**src/rtl/comparator_nbit_seq_pkg.sv**
```systemverilog
// Shared definitions for the chunked sequential comparator.
// Holds the FSM state encoding and its width so the top and any
// future observers agree on the numeric values of the states.
package comparator_pkg;

  localparam int STATE_W = 2;

  typedef enum logic [STATE_W-1:0] {
    ST_IDLE = 2'd0,
    ST_CMP  = 2'd1,
    ST_DONE = 2'd2
  } state_e;

endpackage

```
**src/rtl/comparator_nbit_seq_if.sv**
```systemverilog
// Request/result bundle for comparator_nbit_seq.
//   start, signed_mode, a, b : request side, driven by the master
//   busy, done, eq, gt, sm   : status/result side, driven by the slave
interface comparator_nbit_seq_if #(
  parameter int WIDTH = 16
);

  logic             start;
  logic             signed_mode;
  logic [WIDTH-1:0] a;
  logic [WIDTH-1:0] b;
  logic             busy;
  logic             done;
  logic             eq;
  logic             gt;
  logic             sm;

  modport master (
    output start, signed_mode, a, b,
    input  busy, done, eq, gt, sm
  );

  modport slave (
    input  start, signed_mode, a, b,
    output busy, done, eq, gt, sm
  );

endinterface

```
**src/rtl/comparator_nbit_seq_chunk.sv**
```systemverilog
// Combinational unsigned compare of one CHUNK-wide slice.
//   a, b : slice operands
//   eq   : a == b,  gt : a > b,  sm : a < b  (exactly one is high)
module comparator_chunk #(
  parameter int CHUNK = 4
) (
  input  logic [CHUNK-1:0] a,
  input  logic [CHUNK-1:0] b,
  output logic             eq,
  output logic             gt,
  output logic             sm
);

  assign eq = (a == b);
  assign gt = (a > b);
  assign sm = (a < b);

endmodule

```
**src/rtl/comparator_nbit_seq.sv**
```systemverilog
// Sequential N-bit magnitude comparator, CHUNK bits per cycle, MSB chunk
// first with early exit on the first differing chunk.
//   clk  : rising-edge clock
//   rst  : synchronous active-high reset
//   bus  : slave side of comparator_nbit_seq_if
//          (start/signed_mode/a/b in, busy/done/eq/gt/sm out, all registered)
// WIDTH must be an integer multiple of CHUNK.
module comparator_nbit_seq
  import comparator_pkg::*;
#(
  parameter int WIDTH = 16,
  parameter int CHUNK = 4
) (
  input  logic                  clk,
  input  logic                  rst,
  comparator_nbit_seq_if.slave  bus
);

  localparam int NCHUNK = WIDTH / CHUNK;
  localparam int IDX_W  = (NCHUNK > 1) ? $clog2(NCHUNK) : 1;
  localparam logic [IDX_W-1:0] IDX_TOP = IDX_W'(NCHUNK - 1);

  state_e           state_q, state_d;
  logic [IDX_W-1:0] idx_q, idx_d;
  logic [WIDTH-1:0] a_q, a_d;
  logic [WIDTH-1:0] b_q, b_d;
  logic             signed_q, signed_d;
  logic             busy_q, busy_d;
  logic             done_q, done_d;
  logic             eq_q, eq_d;
  logic             gt_q, gt_d;
  logic             sm_q, sm_d;

  logic [CHUNK-1:0] a_chunk;
  logic [CHUNK-1:0] b_chunk;
  logic             c_eq, c_gt, c_sm;

  // Flipping the sign bit of both operands maps two's-complement order onto
  // unsigned order; only the top chunk carries that bit.
  always_comb begin
    a_chunk = a_q[idx_q*CHUNK +: CHUNK];
    b_chunk = b_q[idx_q*CHUNK +: CHUNK];
    if (signed_q && (idx_q == IDX_TOP)) begin
      a_chunk[CHUNK-1] = ~a_chunk[CHUNK-1];
      b_chunk[CHUNK-1] = ~b_chunk[CHUNK-1];
    end
  end

  comparator_chunk #(
    .CHUNK (CHUNK)
  ) u_chunk (
    .a  (a_chunk),
    .b  (b_chunk),
    .eq (c_eq),
    .gt (c_gt),
    .sm (c_sm)
  );

  always_comb begin
    state_d  = state_q;
    idx_d    = idx_q;
    a_d      = a_q;
    b_d      = b_q;
    signed_d = signed_q;
    busy_d   = busy_q;
    done_d   = 1'b0;
    eq_d     = eq_q;
    gt_d     = gt_q;
    sm_d     = sm_q;

    case (state_q)
      ST_IDLE: begin
        if (bus.start) begin
          a_d      = bus.a;
          b_d      = bus.b;
          signed_d = bus.signed_mode;
          idx_d    = IDX_TOP;
          eq_d     = 1'b0;
          gt_d     = 1'b0;
          sm_d     = 1'b0;
          busy_d   = 1'b1;
          state_d  = ST_CMP;
        end
      end

      ST_CMP: begin
        if (!c_eq) begin
          gt_d    = c_gt;
          sm_d    = c_sm;
          done_d  = 1'b1;
          busy_d  = 1'b0;
          state_d = ST_DONE;
        end else if (idx_q == '0) begin
          eq_d    = 1'b1;
          done_d  = 1'b1;
          busy_d  = 1'b0;
          state_d = ST_DONE;
        end else begin
          idx_d = idx_q - 1'b1;
        end
      end

      ST_DONE: begin
        state_d = ST_IDLE;
      end

      default: begin
        busy_d  = 1'b0;
        state_d = ST_IDLE;
      end
    endcase
  end

  always_ff @(posedge clk) begin
    if (rst) begin
      state_q  <= ST_IDLE;
      idx_q    <= '0;
      a_q      <= '0;
      b_q      <= '0;
      signed_q <= 1'b0;
      busy_q   <= 1'b0;
      done_q   <= 1'b0;
      eq_q     <= 1'b0;
      gt_q     <= 1'b0;
      sm_q     <= 1'b0;
    end else begin
      state_q  <= state_d;
      idx_q    <= idx_d;
      a_q      <= a_d;
      b_q      <= b_d;
      signed_q <= signed_d;
      busy_q   <= busy_d;
      done_q   <= done_d;
      eq_q     <= eq_d;
      gt_q     <= gt_d;
      sm_q     <= sm_d;
    end
  end

  assign bus.busy = busy_q;
  assign bus.done = done_q;
  assign bus.eq   = eq_q;
  assign bus.gt   = gt_q;
  assign bus.sm   = sm_q;

endmodule

```
**src/flat_wrapper.sv**
```systemverilog
// flat-port wrapper written by rule: the top's interface ports become plain ports
module comparator_nbit_seq_flat import comparator_pkg::*;
#(
  parameter int WIDTH = 16,
  parameter int CHUNK = 4
)
  (clk, rst, bus_start, bus_signed_mode, bus_a, bus_b, bus_busy, bus_done, bus_eq, bus_gt, bus_sm);
  comparator_nbit_seq_if #(.WIDTH(WIDTH)) bus_i ();
  input  logic clk;
  input  logic rst;
  input wire logic [$bits(bus_i.start)-1:0] bus_start;
  input wire logic [$bits(bus_i.signed_mode)-1:0] bus_signed_mode;
  input wire logic [$bits(bus_i.a)-1:0] bus_a;
  input wire logic [$bits(bus_i.b)-1:0] bus_b;
  output wire logic [$bits(bus_i.busy)-1:0] bus_busy;
  output wire logic [$bits(bus_i.done)-1:0] bus_done;
  output wire logic [$bits(bus_i.eq)-1:0] bus_eq;
  output wire logic [$bits(bus_i.gt)-1:0] bus_gt;
  output wire logic [$bits(bus_i.sm)-1:0] bus_sm;
  assign bus_i.start = bus_start;
  assign bus_i.signed_mode = bus_signed_mode;
  assign bus_i.a = bus_a;
  assign bus_i.b = bus_b;
  assign bus_busy = bus_i.busy;
  assign bus_done = bus_i.done;
  assign bus_eq = bus_i.eq;
  assign bus_gt = bus_i.gt;
  assign bus_sm = bus_i.sm;
  comparator_nbit_seq #(.WIDTH(WIDTH), .CHUNK(CHUNK)) u_core (.clk(clk), .rst(rst), .bus(bus_i));
endmodule
```
**config.mk**
```make
export PLATFORM = ihp-sg13g2
export DESIGN_NAME = comparator_nbit_seq_flat
export DESIGN_NICKNAME = d
export VERILOG_FILES = /design/src/rtl/comparator_nbit_seq_pkg.sv /design/src/rtl/comparator_nbit_seq_if.sv /design/src/rtl/comparator_nbit_seq_chunk.sv /design/src/rtl/comparator_nbit_seq.sv /design/src/flat_wrapper.sv
export SDC_FILE = /design/constraint.sdc
export NUM_CORES = 1
export LEC_CHECK = 0
export ABC_AREA = 1
export BUFFER_PORTS_ARGS = -buffer_cell sg13g2_buf_1
export CAP_MARGIN = 20
export CORE_ASPECT_RATIO = 1.2
export CORE_UTILIZATION = 61
export CTS_CLUSTER_DIAMETER = 100
export DETAILED_ROUTE_END_ITERATION = 12
export PLACE_DENSITY_LB_ADDON = 0.1
export SLEW_MARGIN = 10
export SYNTH_ARGS = -nofsm -noshare
export SYNTH_HDL_FRONTEND = slang
export SYNTH_SLANG_ARGS = --single-unit
```
**constraint.sdc**
```tcl
create_clock -name clk -period 2.48 [get_ports clk]
set_input_delay 0.248 -clock clk [delete_from_list [all_inputs] [get_ports clk]]
set_output_delay 0.248 -clock clk [all_outputs]
set_load 0.01 [all_outputs]
```
* Word-level counts from Yosys, hierarchy flattened
Index checks and enable logic that the tools add are counted.
Storage, ports and cells: logic and storage cells 64, register bits 42, input port bits 36
Cells by class: multiplexer cells 24, order comparisons 2, eq/ne operators 10, reductions and logical operators 11, add/sub/neg operators 1, shifts and indexed selects 2, bitwise gates (word level) 4
Operators with widths (count):
- 16-bit by 5-bit indexed part select with 4-bit output | 2
- 1-bit 2-to-1 mux | 12
- 2-bit 2-to-1 mux | 6
- 2-bit case mux with 2 select lines | 2
- 4-bit AND reduction | 2
- 2-bit != test (second input constant) | 3
- 1-bit case mux with 2 select lines | 3
- 3-bit AND reduction | 2
- 2-bit == test (second input constant) | 2
- 4-bit == test | 1
- 4-bit greater-than comparator | 1
- 2-bit logical NOT | 2
- 4-bit < comparator | 1
- 2-bit by 1-bit != test with 1-bit output (second input constant) | 2
- 1-bit NOT | 4
- 2-bit AND reduction | 2
- 3-bit != test (second input constant) | 1
- 1-bit case mux with 3 select lines | 1
- 2-bit by 1-bit == test with 1-bit output (second input constant) | 1
- 2-bit nonzero test | 1
- 2-bit OR reduction | 1
- 2-bit by 1-bit subtractor with 2-bit output (second input constant) | 1
- 1-bit logical AND | 1

* Depth between registers and ports, before layout
Gate-level depths: netlist of the first run.
depth after elaboration 6, depth in mapped cells 14, gate-level depth less buffers 14

* Modules after synthesis
A second synthesis of the first run with hierarchy kept.
Unflattened totals: cell total of the unflattened synthesis 272, area, all modules 4232.8 um2
Modules (own cells, without submodules):
- comparator_nbit_seq | times used 1, cells each 243, area an instance 3964.3 um2, sequential area each 2057.5 um2
- comparator_chunk | times used 1, cells each 29, area an instance 268.5 um2, sequential area each 0.0 um2

* Worst setup path before layout of the first run
Ideal clock, no wire load.
kind reg-to-reg, start register u_core.idx_q[0], end register u_core.idx_q[0], path slack 1181 ps, clock period less this slack 1299 ps, cell stages (with the launch flop) 14, buffers on the path 1, arrival 1182 ps, path through dfrbpq_1 -> buf_16 -> nand2_2 -> nand2_1 -> nor2b_1 -> nor2_2 -> nand2_1 -> nand2_1 -> nand3_1 -> nor2_2 -> nand3_1 -> and2_1 -> nor2_2 -> nor2_1
Between the ends: longest elaborated chain between the ends 6
Ends and longest elaborated chain:
- from (decl) | line comparator_nbit_seq.sv:24 | logic [IDX_W-1:0] idx_q, idx_d;
- from (signal assigned) | line comparator_nbit_seq.sv:128 | idx_q <= idx_d;
- 16-bit by 5-bit indexed part select with 4-bit output, or another cell as far along | line comparator_nbit_seq.sv:41 | a_chunk = a_q[idx_q*CHUNK +: CHUNK];
- 1-bit NOT, or another cell as far along | line comparator_nbit_seq.sv:44 | a_chunk[CHUNK-1] = ~a_chunk[CHUNK-1];
- 1-bit 2-to-1 mux | line comparator_nbit_seq.sv:43 | if (signed_q && (idx_q == IDX_TOP)) begin
- 4-bit == test | line comparator_nbit_seq_chunk.sv:14 | assign eq = (a == b);
- 2-bit by 1-bit != test with 1-bit output (no source line)
- 4-bit AND reduction (no source line)
Several ways; a longest one is shown, not always the timed one. The select of a mux whose other input is x is not followed. A chain may end at the register's enable or synchronous reset.

* Worst setup path after layout of the first run
Same ends and word-level chain as after synthesis.

==> results of run 1 <==
==> cells in the mapped netlist <==
library cell	count	area, um^2
inv_2	1	7.26
nor2_1	5	36.3
and3_1	2	25.4
nor2_2	3	32.7
buf_1	12	87.1
buf_2	1	9.07
and2_1	2	18.1
nor2b_1	5	45.4
nand2_2	6	65.3
inv_1	39	212
o21ai_1	40	363
buf_8	2	47.2
nand3_1	22	200
nor3_1	1	9.07
dfrbpq_1	42	2060
buf_16	2	90.7
inv_8	1	18.1
nand2_1	50	363
a21oi_1	43	390
nor3_2	1	16.3
nand2b_1	6	54.4
tiehi	1	7.26
==> power groups by stage <==
stage	Combinational [mW]	Sequential, mW	Clock, mW
floorplan	0.171	1.01	0
global placement	0.201	1.02	0
detailed placement	0.207	1.02	0
CTS	0.208	1.01	0.300
global route	0.239	1.01	0.328
finish	0.209	1.01	0.291
==> final cells by class <==
type | count | share of cell area (%)
multi-input combinational | 186 | 33.4
sequential | 42 | 42.5
inverter | 41 | 4.91
tie | 42 | 6.30
timing repair buffer | 63 | 9.48
clock inverter | 6 | 0.675
clock buffer | 9 | 2.70
==> critical path: cells and delay by family (launching register included) <==
family / cells / cell delay, ns
buf+inv: 1 / 0.23
flops: 1 / 0.32
simple gates: 12 / 0.95
==> path summary, 6_finish.rpt <==
| path | cells past startpoint | startpoint | to | slack, ns |
|---|---|---|---|---|
| setup / recovery | 13 | u_core.idx_q[0] | u_core.idx_q[0] | 0.86 |
| hold / removal | 3 | bus_b[8] | u_core.b_q[8] | 0.18 |
| setup reg to reg | 13 | u_core.idx_q[0] | u_core.idx_q[0] | 0.86 |
| hold reg to reg | 2 | u_core.bus.eq | u_core.bus.eq | 0.30 |
==> routing by layer <==
metal,vias to the layer above,track usage (%),part of all wire (%)
Metal5,-,0,0
Metal4,0,0,2.9
Metal3,35,9.95,40
Metal2,800,21.2,57
Metal1,1117,-,-
==> through the flow <==
| step | power (mW) | setup WS, ns | std cells |
|---|---|---|---|
| finish | 1.51 | 0.863 | 389 |
| global route | 1.58 | 0.662 | 389 |
| CTS | 1.52 | 0.858 | 389 |
| detailed placement | 1.23 | 0.873 | 374 |
| global placement | 1.22 | 0.913 | 374 |
| floorplan | 1.18 | 1.18 | 328 |
==> cell families after synthesis <==
logic type             count (synthesis)  share of synthesized area [%]
flip-flops                            42                           49.5
AO/OA/AOI/OAI                         83                           18.1
buffers and inverters                 58                           11.4
other                                  1                          0.175
AND/OR/NAND/NOR                      103                           20.8
==> sequential cells by signal, indices dropped and copies added, names as in the netlist <==
name,count
u_core.a_q,16
u_core.b_q,16
u_core.bus.busy,1
u_core.bus.done,1
u_core.bus.eq,1
u_core.bus.gt,1
u_core.bus.sm,1
u_core.idx_q,2
u_core.signed_q,1
u_core.state_q,2
==> flow_summary.json, run 1 <==
{
  "final_common_cell": "buf_1",
  "ant_nets": 0,
  "netlist_area_um2": 4150,
  "drt-pass1-iter-count": 5,
  "metal2Wirelength_mm": 3.96,
  "vias": 1952,
  "path_max_fanout": 8,
  "powerDensity_nw_per_um2": 312,
  "layout.nets": 421,
  "finalMaxSlewViolations": 0,
  "rsz0062_at_grt": "false",
  "cts_tree": "built",
  "routed_wirelength_mm": 6.88,
  "viasPerCell": 5.02,
  "wl_metal3_mm": 2.72,
  "p_leak_nw": 119,
  "ios": 41,
  "clkPwrFrac_pct": 19.3,
  "peakVddDrop_mv": 3.30,
  "p_sw_share_pct": 20.2,
  "drc_errors": 0,
  "io_buffer_count": 40,
  "numCtsBuffers": 9,
  "power.internal_mw": 1.20,
  "design.core.area_um2": 6510,
  "finalSetupViolations": 0,
  "ff_latch_area_um2": 2060,
  "fin_crit_ns": 1.62,
  "die_h_um": 125,
  "slowest_delay_ns": 0.32,
  "fanout_violations": 0,
  "wire_per_inst_um": 17.7,
  "pwr-share-comb_pct": 13.9,
  "h-tree-depth": 3,
  "whs_ns": 0.177,
  "period_share_pct": 65.2,
  "die_w_um": 110,
  "tap_cells": 0,
  "synth_cells": 287,
  "syn_area_per_cell_um2": 14.5,
  "initial_core_util_pct": 63.8,
  "insertedDiodeCount": 0,
  "clk_path_buf_depth": 2,
  "nFillCells": 344,
  "final_cell_mix": "62 x buf_1, 50 x nand2_1, 45 x inv_1",
  "grt_usage_pct": 7.41,
  "grt_max_degree": 9,
  "hold_buffers": 0,
  "seq_area_frac_synth_pct": 49.5,
  "dieArea_um2": 13800,
  "final_core_util_pct": 74.4,
  "setup_tns_ns": 0,
  "drt_first_iter_violations": 108,
  "crit_slowest_cell": "dfrbpq_1",
  "design_area_um2": 4840,
  "post_dp_cell_area_um2": 4680,
  "cts_root_buf": "buf_4",
  "grt_pass1_vias": 1989,
  "gr-total-overflow": 0,
  "criticalPathCategory": "reg2reg",
  "final-hold-violation-count": 0,
  "fin_skew_ns": 0.00415,
  "antenna_found_initial": 0,
  "max_freq_ghz": 0.618,
  "cts.clk_slew.worst_paths_ns": 0.05,
  "end_kind": "flop",
  "yosys_warnings": 1,
  "cap_violations": 0,
  "startpoint_type": "flop",
  "layout-drive-gt1-share_pct": 5.66,
  "gp_congestion": 0.472,
  "cp.required_ns": 2.59,
  "crit_chain": "buf_1 -> nand2_1 -> nand3_1 -> nand2_1 -> nand2_1 -> nand2_1 -> nand2_1 -> nand2_1 -> nor2_2 -> nand3_1 -> and2_1 -> nor2_2 -> nor2_1",
  "multi_input_area_um2": 1620,
  "post-cts-setup-buffers": 0,
  "crit_arrival_ns": 1.73,
  "clock_sinks": 42,
  "ctsResizeCount": 0,
  "synth-seq-cells": 42,
  "tightest_slew_ns": 0.255,
  "row_count": 23,
  "grt_pass1_wl_mm": 11.5,
  "crit_top_cell": "nand2_1",
  "worstHoldPathType": "in2reg",
  "syn2layout_area_growth_pct": 16.5,
  "power_frac_seq_pct": 66.8,
  "clock_latency_ns": 0.22,
  "hpwl_mm": 5.65,
  "wl_metal4_um": 201,
  "status": "finished, final reports clean",
  "slew_headroom_pct": 89.8,
  "synth.distinct_cells": 22,
  "power.switching_uw": 305
}
No activity file was read; power rests on OpenSTA's default activity.
==> run 2: changes to the inputs <==
CORE_UTILIZATION = 56   (was 61)
clock period = 1.6 ns   (was 2.48 ns; I/O delays follow)
==> flow_summary.json, run 2 (synthesis gave the netlist of run 1 again) <==
{
  "tightest_slew_ns": 0.183,
  "ant_nets": 0,
  "dp.cells": 383,
  "syn2layout_area_growth_pct": 18.4,
  "p_leak_nw": 150,
  "endpoint": "u_core.idx_q[1]",
  "crit_arrival_ns": 1.54,
  "top_regs": "u_core.a_q: 16 flops, u_core.b_q: 16 flops",
  "routed_wirelength_mm": 7.06,
  "gr-total-overflow": 0,
  "numCtsBuffers": 9,
  "post-cts-setup-buffers": 0,
  "criticalPathCategory": "reg2reg",
  "slew_headroom_pct": 92.7,
  "grt_pass1_vias": 2027,
  "reg2reg_to": "u_core.idx_q[1]",
  "fin_skew_ns": 0.00900,
  "die_h_um": 129,
  "initial_core_util_pct": 58.5,
  "cts_tree": "built",
  "cts_root_buf": "buf_4",
  "die_w_um": 114,
  "wl_metal4_um": 173,
  "hpwl_mm": 5.76,
  "worstHoldStart": "bus_a[15]",
  "antenna_found_initial": 0,
  "vias": 1990,
  "worstHoldPathType": "in2reg",
  "drt-pass1-iter-count": 4,
  "tap_cells": 0,
  "setup_tns_ns": 0,
  "powerDensity_nw_per_um2": 480,
  "r2r_start": "u_core.idx_q[1]",
  "wl_metal3_mm": 2.80,
  "fanout_violations": 0,
  "layout-drive-gt1-share_pct": 7.29,
  "gp_congestion": 0.484,
  "reg2reg_slack_ns": 0.15,
  "rsz0062_at_grt": "false",
  "cts.clk_slew.worst_paths_ns": 0.05,
  "cp.required_ns": 1.70,
  "fin_crit_ns": 1.45,
  "wire_per_inst_um": 17.7,
  "finalSetupViolations": 0,
  "startpoint_type": "flop",
  "ios": 41,
  "end_kind": "flop",
  "clk_path_buf_depth": 2,
  "status": "finished, final reports clean",
  "final_common_cell": "buf_1",
  "grt_usage_pct": 7.24,
  "max_freq_ghz": 0.690,
  "path_max_fanout": 8,
  "cap_violations": 0,
  "row_count": 24,
  "io_buffer_count": 40,
  "clock_latency_ns": 0.23,
  "finalMaxSlewViolations": 0,
  "peakVddDrop_mv": 6.74,
  "final_cell_mix": "65 x buf_1, 50 x nand2_1, 45 x inv_1",
  "h-tree-depth": 3,
  "final_cells": 398,
  "clock_sinks": 42,
  "metal2Wirelength_mm": 4.08,
  "r2r_cells": 10,
  "nFillCells": 388,
  "dieArea_um2": 14700,
  "insertedDiodeCount": 0,
  "design.core.area_um2": 7100,
  "grt_max_degree": 9,
  "viasPerCell": 5.00,
  "layout.nets": 430,
  "final-hold-violation-count": 0,
  "period_share_pct": 90.5,
  "startpoint": "u_core.idx_q[1]",
  "grt_pass1_wl_mm": 11.8,
  "drc_errors": 0,
  "drt_first_iter_violations": 133
}
==> run 2: cell types whose count changed in the layout (fill, tap and decap cells not counted) <==
cell,delta
buf_2,+6
dfrbpq_2,+1
dfrbpq_1,-1
buf_1,+3
==> run 2: worst min-delay path by stage <==
| stage | to | cells after the start |
|---|---|---|
| 2_1_floorplan | u_core.bus.busy | 1 |
| 3_3_place_gp | u_core.bus.eq | 2 |
| 3_5_place_dp | u_core.a_q[10] | 2 |
| 4_1_cts | u_core.b_q[15] | 3 |
| 5_1_grt | u_core.a_q[13] | 3 |
| 6_report | u_core.a_q[15] | 3 |
==> run 2: cell type report <==
| class | instances | area [um^2] | area share (%) |
|---|---|---|---|
| flip-flops and latches | 42 | 2060 | 41.9 |
| multi-input cells | 186 | 1620 | 32.9 |
| repair buffers | 72 | 535 | 10.9 |
| tie cells | 42 | 305 | 6.20 |
| inverters | 41 | 238 | 4.83 |
| clock buffers | 9 | 131 | 2.66 |
| clock inverters | 6 | 32.7 | 0.664 |
==> run 2: critical path, cell delays in order, from the launching register on <==
cell	delay (ns)
dfrbpq_1	0.22
inv_2	0.11
buf_2	0.15
nand3_1	0.11
nand2_1	0.06
nand2b_1	0.09
nand3_1	0.10
nor2_2	0.08
nand3_1	0.16
and2_1	0.15
a21oi_1	0.08
==> run 2: routing by layer <==
| metal | track usage, % | part of all wire (%) |
|---|---|---|
| Metal4 | 0 | 2.4 |
| Metal5 | 0 | 0 |
| Metal2 | 19.6 | 58 |
| Metal3 | 10.5 | 40 |
==> run 2: repair_timing <==
action                                  CTS  global route
hold buffers                              0             0
endpoints found under the setup margin    0             7
endpoints found under the hold margin     0             0
gates resized for setup                   0             4
==> run 2: report_power, final <==
| group | internal (mW) | total, mW | switching [mW] |
|---|---|---|---|
| logic | 0.130 | 0.338 | 0.208 |
| clock network | 0.218 | 0.460 | 0.242 |
| registers | 1.53 | 1.56 | 0.0355 |
==> run 2: per-stage QoR <==
| stage | hold WS [ns] | power, mW | worst slack, ns | util, % | cell area, um^2 |
|---|---|---|---|---|---|
| floorplan | 0.213 | 1.84 | 0.301 | - | 4450 |
| global placement | 0.283 | 1.90 | 0.147 | 66.7 | 4730 |
| detailed placement | 0.287 | 1.91 | 0.0840 | 66.9 | 4750 |
| CTS | 0.0803 | 2.37 | 0.0536 | 69.2 | 4910 |
| global route | 0.0733 | 2.48 | 0.000368 | 69.3 | 4920 |
| finish | 0.0852 | 2.36 | 0.152 | 69.3 | 4920 |
